===== src/rtl/elevator_pkg.sv =====
// Shared types and helpers for the N-floor elevator controller.
package elevator_pkg;

    localparam int MAX_FLOORS = 32;

    typedef enum logic [1:0] {IDLE, MOVE, DOOR, SOS} state_t;
    typedef enum logic {UP, DOWN} dir_t;

    function automatic int floor_w(input int n);
        return (n > 1) ? $clog2(n) : 1;
    endfunction

    function automatic logic any_above(input logic [MAX_FLOORS-1:0] req, input int idx);
        logic hit;
        hit = 1'b0;
        for (int i = 0; i < MAX_FLOORS; i++) begin
            if (i > idx && req[i]) hit = 1'b1;
        end
        return hit;
    endfunction

    function automatic logic any_below(input logic [MAX_FLOORS-1:0] req, input int idx);
        logic hit;
        hit = 1'b0;
        for (int i = 0; i < MAX_FLOORS; i++) begin
            if (i < idx && req[i]) hit = 1'b1;
        end
        return hit;
    endfunction

endpackage


===== src/rtl/elevator_ctrl_tick_timer.sv =====
// Reloadable down-counter: load to MAX, decrement toward 0, otherwise hold.
// done_o marks the last counted cycle (count at 1 or below).
module tick_timer #(
    parameter int MAX = 2
) (
    input  logic clk,
    input  logic rst_n,
    input  logic load_i,
    input  logic dec_i,
    output logic done_o
);
    localparam int CW = $clog2(MAX + 1);

    logic [CW-1:0] cnt_q, cnt_d;

    always_comb begin
        cnt_d = cnt_q;
        if (load_i) begin
            cnt_d = CW'(MAX);
        end else if (dec_i && cnt_q != '0) begin
            cnt_d = cnt_q - CW'(1);
        end
    end

    always_ff @(posedge clk or negedge rst_n) begin
        if (!rst_n) cnt_q <= '0;
        else        cnt_q <= cnt_d;
    end

    assign done_o = (cnt_q <= CW'(1));

endmodule


===== src/rtl/elevator_ctrl.sv =====
// N-floor elevator controller: latched calls, SCAN scheduling, travel/door timing, SOS, overweight.
// Define ELEVATOR_PARK_EN to return an idle cab to floor 0 after PARK_TICKS idle cycles.
module elevator_ctrl
    import elevator_pkg::*;
#(
    parameter int N_FLOORS     = 3,
    parameter int TRAVEL_TICKS = 2,
    parameter int DOOR_TICKS   = 3,
    parameter int PARK_TICKS   = 8
) (
    input  logic                clk,
    input  logic                rst_n,
    input  logic [N_FLOORS-1:0] call_btn,
    input  logic                sos,
    input  logic                overweight,
    output logic [N_FLOORS-1:0] call_led,
    output logic [N_FLOORS-1:0] floor_pos,
    output logic                door_open,
    output logic                moving,
    output logic                sos_mode,
    output logic                weight_limit_exceeded
);
    localparam int FLOOR_W = floor_w(N_FLOORS);
    localparam logic [FLOOR_W-1:0] TOP_FLOOR = FLOOR_W'(N_FLOORS - 1);

    state_t              state_q, saved_q;
    dir_t                dir_q;
    logic [FLOOR_W-1:0]  floor_q, next_floor;
    logic [N_FLOORS-1:0] req_q, req_d, call_eff, clr_mask, here_oh, next_oh;
    logic                door_open_q, moving_q, sos_mode_q, wle_q;
    logic                req_here, req_next, call_here, arrive;
    logic                up_here, up_next, down_next, ahead_next, behind_next;
    logic                travel_load, travel_dec, travel_done;
    logic                door_hold, door_load, door_dec, door_done;
    logic                park_go, park_cont;

    genvar gi;
    generate
        for (gi = 0; gi < N_FLOORS; gi++) begin : g_floor
            assign here_oh[gi] = (floor_q == FLOOR_W'(gi));
            assign next_oh[gi] = (next_floor == FLOOR_W'(gi));
        end
    endgenerate

    // Neighbouring floor in the travel direction, saturating at both ends.
    always_comb begin
        next_floor = floor_q;
        if (dir_q == UP) begin
            if (floor_q != TOP_FLOOR) next_floor = floor_q + FLOOR_W'(1);
        end else if (floor_q != '0) begin
            next_floor = floor_q - FLOOR_W'(1);
        end
    end

    assign req_here    = |(req_q & here_oh);
    assign req_next    = |(req_q & next_oh);
    assign call_here   = |(call_btn & here_oh);
    assign arrive      = (state_q == MOVE) && travel_done;
    assign up_here     = any_above(MAX_FLOORS'(req_q), int'(floor_q));
    assign up_next     = any_above(MAX_FLOORS'(req_q), int'(next_floor));
    assign down_next   = any_below(MAX_FLOORS'(req_q), int'(next_floor));
    assign ahead_next  = (dir_q == UP) ? up_next : down_next;
    assign behind_next = (dir_q == UP) ? down_next : up_next;

    always_comb begin
        clr_mask = '0;
        if (state_q == IDLE && req_here) clr_mask = here_oh;
        else if (arrive && req_next)     clr_mask = next_oh;
    end

    always_comb begin
        call_eff = call_btn;
        if (state_q == SOS)       call_eff = '0;
        else if (state_q == DOOR) call_eff = call_btn & ~here_oh;
    end

    // Clear wins over a same-cycle call on the same floor.
    assign req_d = sos ? '0 : ((req_q | call_eff) & ~clr_mask);

    // Timers keep counting on the SOS entry edge and freeze while in SOS.
    assign travel_load = (state_q == IDLE) || arrive;
    assign travel_dec  = (state_q == MOVE) && !travel_done;
    assign door_hold   = overweight || call_here;
    assign door_load   = (state_q == IDLE) || (state_q == MOVE) || (state_q == DOOR && door_hold);
    assign door_dec    = (state_q == DOOR) && !door_hold;

    tick_timer #(.MAX(TRAVEL_TICKS)) u_travel_timer (
        .clk(clk), .rst_n(rst_n), .load_i(travel_load), .dec_i(travel_dec), .done_o(travel_done)
    );

    tick_timer #(.MAX(DOOR_TICKS)) u_door_timer (
        .clk(clk), .rst_n(rst_n), .load_i(door_load), .dec_i(door_dec), .done_o(door_done)
    );

`ifdef ELEVATOR_PARK_EN
    logic park_idle, park_load, park_done, parking_q;

    assign park_idle = (state_q == IDLE) && (req_q == '0) && (call_btn == '0) && (floor_q != '0);
    assign park_load = sos || !park_idle;
    assign park_go   = park_idle && park_done;
    assign park_cont = parking_q && (req_q == '0) && (next_floor != '0);

    tick_timer #(.MAX(PARK_TICKS)) u_park_timer (
        .clk(clk), .rst_n(rst_n), .load_i(park_load), .dec_i(!park_load), .done_o(park_done)
    );

    always_ff @(posedge clk or negedge rst_n) begin
        if (!rst_n)                      parking_q <= 1'b0;
        else if (arrive)                 parking_q <= park_cont && !sos;
        else if (park_go && !sos)        parking_q <= 1'b1;
    end
`else
    assign park_go   = 1'b0;
    assign park_cont = 1'b0;
`endif

    always_ff @(posedge clk or negedge rst_n) begin
        if (!rst_n) begin
            state_q     <= IDLE;
            saved_q     <= IDLE;
            dir_q       <= UP;
            floor_q     <= '0;
            req_q       <= '0;
            door_open_q <= 1'b0;
            moving_q    <= 1'b0;
            sos_mode_q  <= 1'b0;
            wle_q       <= 1'b0;
        end else begin
            req_q <= req_d;
            wle_q <= 1'b0;
            if (sos) begin
                sos_mode_q  <= 1'b1;
                moving_q    <= 1'b0;
                door_open_q <= 1'b0;
                if (state_q != SOS) begin
                    state_q <= SOS;
                    saved_q <= state_q;
                    // Arrival on the entry edge completes; the cab then rests there.
                    if (arrive) begin
                        floor_q <= next_floor;
                        saved_q <= IDLE;
                    end
                end
            end else begin
                case (state_q)
                    IDLE: begin
                        if (req_here) begin
                            state_q     <= DOOR;
                            door_open_q <= 1'b1;
                        end else if (|req_q) begin
                            state_q  <= MOVE;
                            moving_q <= 1'b1;
                            dir_q    <= up_here ? UP : DOWN;
                        end else if (park_go) begin
                            state_q  <= MOVE;
                            moving_q <= 1'b1;
                            dir_q    <= DOWN;
                        end
                    end
                    MOVE: begin
                        if (travel_done) begin
                            floor_q <= next_floor;
                            if (req_next) begin
                                state_q     <= DOOR;
                                moving_q    <= 1'b0;
                                door_open_q <= 1'b1;
                            end else if (!(ahead_next || park_cont)) begin
                                if (behind_next) begin
                                    dir_q <= (dir_q == UP) ? DOWN : UP;
                                end else begin
                                    state_q  <= IDLE;
                                    moving_q <= 1'b0;
                                end
                            end
                        end
                    end
                    DOOR: begin
                        wle_q <= overweight;
                        if (!door_hold && door_done) begin
                            state_q     <= IDLE;
                            door_open_q <= 1'b0;
                        end
                    end
                    SOS: begin
                        state_q     <= saved_q;
                        sos_mode_q  <= 1'b0;
                        moving_q    <= (saved_q == MOVE);
                        door_open_q <= (saved_q == DOOR);
                    end
                    default: state_q <= IDLE;
                endcase
            end
        end
    end

    assign call_led              = req_q;
    assign floor_pos             = here_oh;
    assign door_open             = door_open_q;
    assign moving                = moving_q;
    assign sos_mode              = sos_mode_q;
    assign weight_limit_exceeded = wle_q;

endmodule


===== config.mk =====
export PLATFORM = asap7
export DESIGN_NAME = elevator_ctrl
export DESIGN_NICKNAME = d
export VERILOG_FILES = /design/src/rtl/elevator_pkg.sv /design/src/rtl/elevator_ctrl_tick_timer.sv /design/src/rtl/elevator_ctrl.sv
export SDC_FILE = /design/constraint.sdc
export NUM_CORES = 1
export LEC_CHECK = 0
export BUFFER_PORTS_ARGS = -buffer_cell BUFx2_ASAP7_75t_R
export CAP_MARGIN = 20
export CORE_ASPECT_RATIO = 1.25
export CORE_UTILIZATION = 53
export CORNER = TC
export DETAILED_ROUTE_END_ITERATION = 6
export PLACE_DENSITY = 0.78
export SLEW_MARGIN = 20
export SYNTH_ARGS = -nofsm -noshare
export SYNTH_HDL_FRONTEND = slang
export SYNTH_SLANG_ARGS = --single-unit

===== constraint.sdc =====
# times in ps, capacitances in fF
create_clock -name clk -period 290 [get_ports clk]
set_input_delay 29 -clock clk [delete_from_list [all_inputs] [get_ports clk]]
set_output_delay 29 -clock clk [all_outputs]
set_load 0.5 [all_outputs]

Yosys cells after proc, flatten, opt, wreduce, memory -nomap -nowiden
Cells that the tools add are included.

Flip-flop bits (word level): 18. Input port bits: 7. Output and inout bits: 10. Logic and storage cells: 170.

Add/subtract/negate cells: 4. Magnitude comparators: 9. Equality and inequality tests: 28. Muxes and demuxes: 64. Bitwise logic cells: 9. Reduce and logical (&&, ||, !) cells: 45.

Operator list (number): $mux W2 (22); $mux W1 (33); $reduce_bool A2 Y1 (9); $logic_and A1 B1 Y1 (16); $and A3 B3 Y3 (5); $mux W3 (5); $ne A2 B2 Y1 const B (7); $ne A3 B3 Y1 const B (4); $reduce_and A6 Y1 (2); $reduce_or A3 Y1 (4); $eq A2 B2 Y1 const B (5); $eq A2 B1 Y1 const B (4); $ne A4 B4 Y1 const B (2); $pmux W2 S4 (1); $reduce_and A4 Y1 (2); $reduce_and A8 Y1 (1); $logic_not A2 Y1 (3); $ne A2 B1 Y1 const B (3); $ne A3 B2 Y1 const B (2); $not A3 Y3 (2); $sub A2 B1 Y2 const B (3); $gt A1 B2 Y1 const A (2); $gt A2 B2 Y1 const A (2); $le A2 B1 Y1 const B (2); other kinds (13) (18).

Logic depth before layout (Yosys ltp)
Gate-level depths: netlist (run 1).

Depth in word-level cells: 15. Depth in mapped cells: 8. Depth with buffers taken out: 7.

Cells and area by module
A second synthesis (run 1) with hierarchy kept.

Cells, all modules: 172. Area total of the unflattened synthesis: 21.710 um2.

By module, submodules not included: elevator_ctrl (times used 1, cells an instance 154, area an instance 19.041 um2, sequential area each 5.307 um2); tick_timer at u_travel_timer (times used 1, cells an instance 9, area an instance 1.356 um2, sequential area each 0.758 um2); tick_timer at u_door_timer (times used 1, cells an instance 9, area an instance 1.312 um2, sequential area each 0.758 um2).

Worst setup path before layout (run 1)
OpenSTA, ideal clock, no wires.

Path type: flip-flop to flip-flop. Start point: reg floor_q[0]. End point: reg req_q[2], in the netlist call_led[2]. Library setup time: 22.9 ps. Arrival time: 279.3 ps. Data required time: 267.1 ps. Setup slack: -12.2 ps. Cell stages (with the launch flop): 8. Buffers on the path: 1. Clock period less this slack: 302.2 ps. Cell sequence: DFFASRHQNx1 -> BUFx6f -> OA211x2 -> OR3x1 -> AND2x4 -> OA211x2 -> OR3x1 -> AOI21x1.

Cells in the longest elaborated chain, start to end: 12. Elaborated cells between the ends (all ways): 29. Classes of those cells: add/sub (2); eq/ne (5); mux (8); bitwise (7); reduce/logical (7).

Ends and longest elaborated chain: start, declared (line elevator_ctrl.sv:28) `logic [FLOOR_W-1:0] floor_q, next_floor;`; start signal, assigned (line elevator_ctrl.sv:140) `floor_q <= next_floor;`; start signal, assigned (line elevator_ctrl.sv:162) `floor_q <= next_floor;`; $add A2 B1 Y2 (tied with other cells) (line elevator_ctrl.sv:49) `if (floor_q != TOP_FLOOR) next_floor = floor_q + FLOOR_W'(1);`; $mux W2 (on tied branches) (line elevator_ctrl.sv:49, elevator_ctrl.sv:50); $mux W2 (line elevator_ctrl.sv:48) `if (dir_q == UP) begin`; $eq A2 B1 Y1 (tied with other cells) (line elevator_ctrl.sv:41) `assign next_oh[gi] = (next_floor == FLOOR_W'(gi));`; $and A3 B3 Y3 (line elevator_ctrl.sv:56) `assign req_next = |(req_q & next_oh);`; $reduce_or A3 Y1 (line elevator_ctrl.sv:56); $logic_and A1 B1 Y1 (line elevator_ctrl.sv:68) `else if (arrive && req_next) clr_mask = next_oh;`; $mux W3 (line elevator_ctrl.sv:68); $mux W3 (line elevator_ctrl.sv:67) `if (state_q == IDLE && req_here) clr_mask = here_oh;`; $not A3 Y3 (line elevator_ctrl.sv:78) `assign req_d = sos ? '0 : ((req_q | call_eff) & ~clr_mask);`; $and A3 B3 Y3 (*) (line elevator_ctrl.sv:78); $mux W3 (*) (line elevator_ctrl.sv:78); named net req_d[2] (line elevator_ctrl.sv:29) `logic [N_FLOORS-1:0] req_q, req_d, call_eff, clr_mask, here_oh, next_oh;`; end signal, assigned (line elevator_ctrl.sv:129) `req_q <= req_d;`; end, declared (line elevator_ctrl.sv:29).

The timed path passes the listed nets; every way through them passes the cells marked *. A chain may end at the register's enable or synchronous reset.

Worst setup path after layout (run 1)
Start point: reg floor_q[0]. End point: reg dir_q.

Cells in the longest elaborated chain, start to end: 11. Elaborated cells between the ends (all ways): 49. Classes of those cells: add/sub (2); order compare (7); eq/ne (9); mux (16); bitwise (2); reduce/logical (13).

Ends and longest elaborated chain: $add A2 B1 Y2 (tied with other cells) (line elevator_ctrl.sv:49); $mux W2 (on tied branches) (line elevator_ctrl.sv:49, elevator_ctrl.sv:50); $mux W2 (line elevator_ctrl.sv:48); $lt A1 B2 Y1 (line elevator_pkg.sv:26) `if (i < idx && req[i]) hit = 1'b1;`; $logic_and A1 B1 Y1 (line elevator_pkg.sv:26); $mux W1 (3 in series) (line elevator_pkg.sv:26); $mux W1 (on tied branches) (line elevator_ctrl.sv:63, elevator_ctrl.sv:62); $ne A2 B2 Y1 (no source line); $reduce_and A8 Y1 (no source line); end signal, assigned (line elevator_ctrl.sv:153) `dir_q <= up_here ? UP : DOWN;`; end signal, assigned (line elevator_ctrl.sv:169) `dir_q <= (dir_q == UP) ? DOWN : UP;`; end, declared (line elevator_ctrl.sv:27) `dir_t dir_q;`.

Parallel ways exist; a longest one is shown, timed or not. The select of a mux whose other input is x is not followed.

==> results.sh, run 1 <==
export IMPL_chipWidth_um=7.56
export IMPL_count_of_cell_types_in_the_netlist=30
export IMPL_fin_util_pct=69.3
export IMPL_p_per_area_nw_per_um2=22600
export IMPL_initial_utilization_pct=55.0
export IMPL_yosysSeqAreaShare_pct=33.4
export IMPL_cp_arrival_ps=321
export IMPL_detailedPlacementHpwl_um=368
export IMPL_path_clk_slew_ps=32
export IMPL_critical_path_cell_chain="BUFx6f > OR2x2 > OA211x2 > AOI211x1 > BUFx3 > OR3x1 > NAND2x1 > BUFx3 > NAND2x1 > AO21x1"
export IMPL_share_clk_of_total_power_pct=7.9
export IMPL_cts_buffers=3
export IMPL_route_detailed_drc=0
export IMPL_die_height_um=8.95
export IMPL_critical_path_required_ps=321
export IMPL_worst_path_buf_inv=3
export IMPL_final_design_area_no_fill_sq_um=25.7
export IMPL_setup_viol=0
export IMPL_place_detailed_instances=257
export IMPL_synth_seq_cells=18
export IMPL_maximum_number_of_pins_on_one_net_before_global_route_repair=19
export IMPL_cap_viol_max_count=0
export IMPL_netlist_instances=159
export IMPL_pwr_share_seq_pct=23.3
export IMPL_cp_slowest_cell="DFFASRHQNx1_ASAP7_75t_R"
export IMPL_routed_wire_length_per_instance_um=1.70
export IMPL_synth_top_cells_by_area="DFFASRHQNx1_ASAP7_75t_R 33%, AO21x1_ASAP7_75t_R 7.7%, OA211x2_ASAP7_75t_R 5.1%, AND2x2_ASAP7_75t_R 4.7%, OA21x2_ASAP7_75t_R 4.5%"
export IMPL_post_route_cells_drive_above_1_share_pct=40.9
export IMPL_via_count=1707
export IMPL_finish_cell_count_without_fillers=265
export IMPL_crit_path_max_incr_delay_ps=66
export IMPL_crit_fanout=9
export IMPL_fin_skew_ps=4.42
export IMPL_internal_power_mw=0.337
export IMPL_routed_wirelength_um=451
export IMPL_design_portCount=17
export IMPL_dr_first_iter_drc_count=36
export IMPL_grt_setup_unrepaired="true"
export IMPL_holdWs_ps=1.51
export IMPL_cts_path_max_buffers=2
export IMPL_timing_worst_slew_pin_value_ps=81.5
export IMPL_first_global_vias=1652
export IMPL_areaGrowthSynthToFinish_pct=25.9
export IMPL_ir_drop_uv=8860
export IMPL_total_switching_power_mw=0.246
export IMPL_cts_tree="built"
export IMPL_class_of_the_most_critical_hold_timing_path="in2async"
export IMPL_cpLargestDelayFamily="compound AO/OA/AOI/OAI gates"
export IMPL_mappedNetlistArea_sq_um=20.5
export IMPL_synth_area_leader_cell="DFFASRHQNx1_ASAP7_75t_R"
export IMPL_antenna_cells_inserted=0
export IMPL_synth_top_cell_area_share_pct=33.4
export IMPL_top_library_cells_by_usage_in_the_layout_fill_and_taps_aside="25 x BUFx3_ASAP7_75t_R, 21 x BUFx2_ASAP7_75t_R, 18 x AO21x1_ASAP7_75t_R, 18 x DFFASRHQNx1_ASAP7_75t_R, 18 x TIEHIx1_ASAP7_75t_R"
export IMPL_cts_root_buffer_cell="BUFx2_ASAP7_75t_R"
export IMPL_setup_cp_type="reg2reg"
export IMPL_final_min_period_over_clock_period_pct=100
export IMPL_gpl_final_weighted_congestion=0.530
export IMPL_critical_path_startpoint_type="flop"
export IMPL_end_kind="flop"
export IMPL_maxClockFrequency_mhz=3450
export IMPL_grt_first_pass_wirelength_um=743
export IMPL_result_of_the_run="finished clean"
export IMPL_route_antenna_remaining_nets=0
export IMPL_placedInstanceArea_sq_um=25.0
export IMPL_dr_pass1_iters=2
export IMPL_static_leakage_power_nw=19.2
export IMPL_fillerInstances=224
export IMPL_nets=223
export IMPL_layout_min_cycle_time_ps=290
export IMPL_syn_avg_cell_area_sq_um=0.129
export IMPL_placementRows=25
export IMPL_vias_per_cell=6.44
export IMPL_finalHoldViolCount=0
export IMPL_p_comb_share_pct=68.8
export IMPL_numPortBuffers=16
export IMPL_clock_sinks=18
export IMPL_fp_dieArea_sq_um=67.6
export IMPL_layout_commonest_cell="BUFx3_ASAP7_75t_R"
export IMPL_power_switching_share_pct=42.1
export IMPL_clk_latency_worst_skew_pair_ps=46
export IMPL_coreArea_sq_um=37.2
export IMPL_yosysWarningCount=1
export IMPL_maxSlewHeadroom_pct=74.5
export IMPL_ctsHtreeMaxLevel=1
export IMPL_timing_max_transition_violations_final=0
export IMPL_grt_overflow_total=0
export IMPL_track_usage_pct=8.55
==> worst register-to-register path: stages, from the launching register on <==
cell and delay [ps]:
DFFASRHQNx1_ASAP7_75t_R 66, BUFx6f_ASAP7_75t_R 26, OR2x2_ASAP7_75t_R 25, OA211x2_ASAP7_75t_R 38, AOI211x1_ASAP7_75t_R 19, BUFx3_ASAP7_75t_R 24, OR3x1_ASAP7_75t_R 18, NAND2x1_ASAP7_75t_R 12
BUFx3_ASAP7_75t_R 19, NAND2x1_ASAP7_75t_R 11, AO21x1_ASAP7_75t_R 18
==> state kept, by name, indices dropped and copies added (netlist names) <==
name / flops
saved_q: 2
u_travel_timer.cnt_q: 2
dir_q: 1
moving: 1
weight_limit_exceeded: 1
call_led: 3
u_door_timer.cnt_q: 2
state_q: 2
sos_mode: 1
floor_q: 2
door_open: 1
==> logic make-up (layout without fill, tap and decap cells) <==
| kind of cell | after synthesis | in the layout | synth area share [%] |
|---|---|---|---|
| xor+xnor | 2 | 2 | 1.64 |
| compound gates | 59 | 59 | 32.5 |
| simple gates | 51 | 51 | 23.1 |
| other cells | 1 | 18 | 0.214 |
| flops | 18 | 18 | 33.4 |
| buf+inv | 28 | 67 | 9.19 |
==> synthesized netlist by cell type <==
master / instances
TIEHIx1_ASAP7_75t_R: 1
OR4x1_ASAP7_75t_R: 2
NAND3x1_ASAP7_75t_R: 1
AND3x1_ASAP7_75t_R: 9
NAND2x1_ASAP7_75t_R: 9
OA211x2_ASAP7_75t_R: 9
AOI21x1_ASAP7_75t_R: 7
AO32x1_ASAP7_75t_R: 1
INVx2_ASAP7_75t_R: 4
AOI211x1_ASAP7_75t_R: 5
BUFx6f_ASAP7_75t_R: 4
AOI22x1_ASAP7_75t_R: 1
OAI21x1_ASAP7_75t_R: 5
OR2x2_ASAP7_75t_R: 2
INVx1_ASAP7_75t_R: 14
BUFx2_ASAP7_75t_R: 4
OR3x1_ASAP7_75t_R: 9
AO21x1_ASAP7_75t_R: 18
XNOR2x1_ASAP7_75t_R: 1
AND4x1_ASAP7_75t_R: 3
BUFx3_ASAP7_75t_R: 1
XNOR2x2_ASAP7_75t_R: 1
AND2x4_ASAP7_75t_R: 2
AO221x1_ASAP7_75t_R: 3
AO22x1_ASAP7_75t_R: 1
OA21x2_ASAP7_75t_R: 9
AND2x2_ASAP7_75t_R: 11
DFFASRHQNx1_ASAP7_75t_R: 18
NOR2x1_ASAP7_75t_R: 3
INVx3_ASAP7_75t_R: 1
==> final timing paths <==
| kind | endpoint | cells after the start | startpoint | slack (ps) |
|---|---|---|---|---|
| worst max-delay path | dir_q | 10 | floor_q[0] | 0.007 |
| worst min-delay path | u_door_timer.cnt_q[0] | 2 | rst_n | 2 |
| worst max register to register | dir_q | 10 | floor_q[0] | 0.007 |
| worst min register to register | u_travel_timer.cnt_q[0] | 1 | u_travel_timer.cnt_q[0] | 56 |
| max in group asynchronous | floor_q[1] | 2 | rst_n | 264 |
| min in group clk | sos_mode | 2 | sos | 13 |
==> metrics by stage <==
stage	total power [mW]	setup TNS [ps]	worst slack, ps
floorplan	0.440	-25.3	-9.66
global placement	0.525	0	3.65
detailed placement	0.533	-8.22	-3.33
CTS	0.580	0	0.809
global route	0.604	-28.7	-10.5
finish	0.583	0	0.00677
==> cell type report <==
cell class,instances,area [sq um],share of cell area (%)
inverter,19,0.919,3.57
tap,50,1.46,5.66
timing repair buffer,44,3.65,14.2
sequential,18,6.82,26.5
clock buffer,4,0.394,1.53
tie,18,0.787,3.06
multi-input combinational,112,11.7,45.5
==> layer usage <==
metal  GRT usage (%)  routed length (um)  share of wire (%)
M2              16.2                 135                 30
M3              20.2                 261                 58
M4              1.94                  40                8.9
M5              2.58                  13                2.9
M6                 0                   0                  0
M7                 0                   0                  0
==> repair_timing <==
| item | CTS | global route |
|---|---|---|
| hold buffers | 2 | 0 |
| gates resized for setup | 0 | 1 |
| setup endpoints to repair | 5 | 6 |
| endpoints found under the hold margin | 19 | 0 |
| setup buffers | 1 | 1 |
| pin swaps | 0 | 2 |
==> power by group through the flow <==
| stage | clock network (mW) | registers (mW) | logic [mW] |
|---|---|---|---|
| global route | 0.0482 | 0.138 | 0.417 |
| detailed placement | 0 | 0.138 | 0.395 |
| finish | 0.0459 | 0.136 | 0.401 |
| global placement | 0 | 0.137 | 0.388 |
| CTS | 0.0461 | 0.136 | 0.398 |
| floorplan | 0 | 0.133 | 0.308 |
(Power assumes the default switching activity.)
==> inputs of run 2 (changes only) <==
--- a/config.mk
+++ b/config.mk
@@ -8,6 +8,7 @@
 export BUFFER_PORTS_ARGS = -buffer_cell BUFx2_ASAP7_75t_R
 export CAP_MARGIN = 20
 export CORE_ASPECT_RATIO = 1.25
+export CORE_MARGIN = 2
 export CORE_UTILIZATION = 53
 export CORNER = TC
 export DETAILED_ROUTE_END_ITERATION = 6
==> run 2 against run 1 <==
Net effect: the run now ends with negative setup slack unresolved; global-route usage decreased by 3.2 points; via count is 0.76% higher; combinational power grew 1%; critical path type unchanged; critical endpoint unchanged.
==> results.sh, run 2 (synthesized netlist as in run 1, its figures left out) <==
export IMPL_use_m3_pct=11.7
export IMPL_routed_wire_length_per_instance_um=1.72
export IMPL_path_clk_slew_ps=34
export IMPL_vias_per_cell=6.39
export IMPL_layout_commonest_cell="BUFx3_ASAP7_75t_R"
export IMPL_detail_route_wirelength_m2_um=160
export IMPL_grt_overflow_total=0
export IMPL_dr_first_iter_drc_count=48
export IMPL_antenna_cells_inserted=0
export IMPL_fin_skew_ps=3.99
export IMPL_ctsHtreeMaxLevel=1
export IMPL_global_route_peak_usage_layer="M3"
export IMPL_critical_path_required_ps=324
export IMPL_dp_slack_ps=-8.92
export IMPL_final_design_area_no_fill_sq_um=26.1
export IMPL_ir_drop_uv=8870
export IMPL_first_global_vias=1596
export IMPL_worst_slack_ps=-9.05
export IMPL_fillerInstances=198
export IMPL_timing_worst_slew_pin_value_ps=78.9
export IMPL_largest_register_ffs=3
export IMPL_initial_utilization_pct=55.6
export IMPL_via_count=1720
export IMPL_areaGrowthSynthToFinish_pct=27.7
export IMPL_top_library_cells_by_usage_in_the_layout_fill_and_taps_aside="27 x BUFx3_ASAP7_75t_R, 22 x BUFx2_ASAP7_75t_R, 18 x AO21x1_ASAP7_75t_R, 18 x DFFASRHQNx1_ASAP7_75t_R, 18 x TIEHIx1_ASAP7_75t_R"
export IMPL_cap_viol_max_count=0
export IMPL_crit_path_max_incr_delay_ps=87
export IMPL_setup_viol=5
export IMPL_end_kind="flop"
export IMPL_p_per_area_nw_per_um2=22600
export IMPL_rrSetupSlack_ps=-9
export IMPL_post_route_cells_drive_above_1_share_pct=41.6
export IMPL_m3_wirelength_from_detailed_routing_um=253
export IMPL_maxClockFrequency_mhz=3340
export IMPL_crit_reg2reg_capture="dir_q"
export IMPL_cts_tree="built"
export IMPL_routed_wirelength_um=464
export IMPL_finalHoldViolCount=0
export IMPL_clock_sinks=18
export IMPL_coreArea_sq_um=36.8
export IMPL_worstRegToRegCells=8
export IMPL_use_m4_pct=1.70
export IMPL_cts_buffers=3
export IMPL_multiInputGateArea_sq_um=11.7
export IMPL_groute_layer_m2_usage_pct=10.8
export IMPL_placementRows=25
export IMPL_placedInstanceArea_sq_um=25.1
export IMPL_whs_endpoint="weight_limit_exceeded"
export IMPL_setup_cp_type="reg2reg"
export IMPL_fp_dieArea_sq_um=105
export IMPL_critical_path_cell_chain="XNOR2x1 > OA211x2 > AOI211x1 > BUFx3 > OR3x1 > NAND2x1 > AND4x1 > AO21x1"
export IMPL_maxSlewHeadroom_pct=75.3
export IMPL_maximum_number_of_pins_on_one_net_before_global_route_repair=19
export IMPL_track_usage_pct=5.31
export IMPL_route_detailed_drc=0
export IMPL_holdPathStages=3
export IMPL_seq_area_sq_um=6.82
export IMPL_cp_arrival_ps=333
export IMPL_chipWidth_um=9.56
export IMPL_timing_max_transition_violations_final=0
export IMPL_cp_slowest_cell="DFFASRHQNx1_ASAP7_75t_R"
export IMPL_grt_first_pass_wirelength_um=734
export IMPL_cts_path_max_buffers=2
export IMPL_class_of_the_most_critical_hold_timing_path="in2reg"
export IMPL_final_min_period_over_clock_period_pct=103
export IMPL_sum_of_m4_wire_segment_lengths_after_detailed_routing_um=42
export IMPL_grt_setup_unrepaired="true"
export IMPL_clk_latency_worst_skew_pair_ps=47
export IMPL_die_height_um=10.9
export IMPL_cts_repair_resized=0
export IMPL_route_antenna_remaining_nets=0
export IMPL_crit_path_start="floor_q[1]"
export IMPL_violations_in_the_final_reports="negative setup slack"
export IMPL_result_of_the_run="finished with violations"
export IMPL_static_leakage_power_nw=19.7
export IMPL_design_portCount=17
export IMPL_gpl_final_weighted_congestion=0.525
export IMPL_dr_pass1_iters=2
export IMPL_layout_min_cycle_time_ps=299
export IMPL_crit_fanout=6
export IMPL_detailedPlacementHpwl_um=365
export IMPL_r2r_start="floor_q[1]"
export IMPL_cts_root_buffer_cell="BUFx2_ASAP7_75t_R"
export IMPL_numPortBuffers=16
export IMPL_min_delay_start="overweight"
export IMPL_nets=227
export IMPL_critical_path_startpoint_type="flop"
-- run 2: changes by cell type in the layout (fill, tap and decap cells not counted), sizes merged --
cell / previous run / this run
BUF: 48 / 52
-- run 2: worst max-delay path: cells and delay by family, from the launching register on --
family                    cells  cell delay [ps]
DFF                           1               87
and+or+nand+nor               3               79
AOI/OAI and AO/OA             3               60
xor gates and xnor gates      1               35
buffers and inverters         1               25
-- run 2: per-layer routing --
metal	vias up	part of all wire, %
M1	659	-
M2	947	34
M3	105	55
M4	9	9.1
M5	0	1.5
M6	0	0
M7	-	0
-- run 2: cell type report --
type | count | share of cell area (%)
clock buffer | 4 | 1.51
tie | 18 | 3.01
multi-input combinational | 112 | 44.8
tap | 50 | 5.58
sequential | 18 | 26.1
inverter | 19 | 3.52
timing repair buffer | 48 | 15.5
-- run 2: metrics by stage --
step	hold WS (ps)	TNS (ps)	utilization (%)	instances	power, mW
after floorplan	7.84	-25.3	-	176	0.440
after global placement	42.1	-1.61	68.1	257	0.525
after detailed placement	42.6	-30.3	68.1	257	0.533
after CTS	2.07	-13.5	70.3	266	0.586
final	12.1	-37.9	71.0	269	0.591
after global routing	9.95	-64.0	71.0	269	0.611
-- run 2: power breakdown --
part           internal (mW)  switching, mW
sequential             0.110         0.0293
clock                 0.0222         0.0240
combinational          0.211          0.194
-- run 2: worst max path at each step --
stage / endpoint / slack (ps) / cells past startpoint
2_1_floorplan: call_led[2] / -10 / 7
3_3_place_gp: call_led[2] / -2 / 6
3_5_place_dp: state_q[0] / -9 / 7
4_1_cts: call_led[2] / -5 / 6
5_1_grt: dir_q / -16 / 8
6_report: dir_q / -9 / 8
-- run 2: timing repair --
| action | 4_1_cts | 5_1_grt |
|---|---|---|
| setup endpoints to repair | 5 | 6 |
| hold endpoints to repair | 19 | 2 |
| hold buffers | 2 | 1 |
| setup buffers | 3 | 2 |
| pin swaps | 3 | 9 |
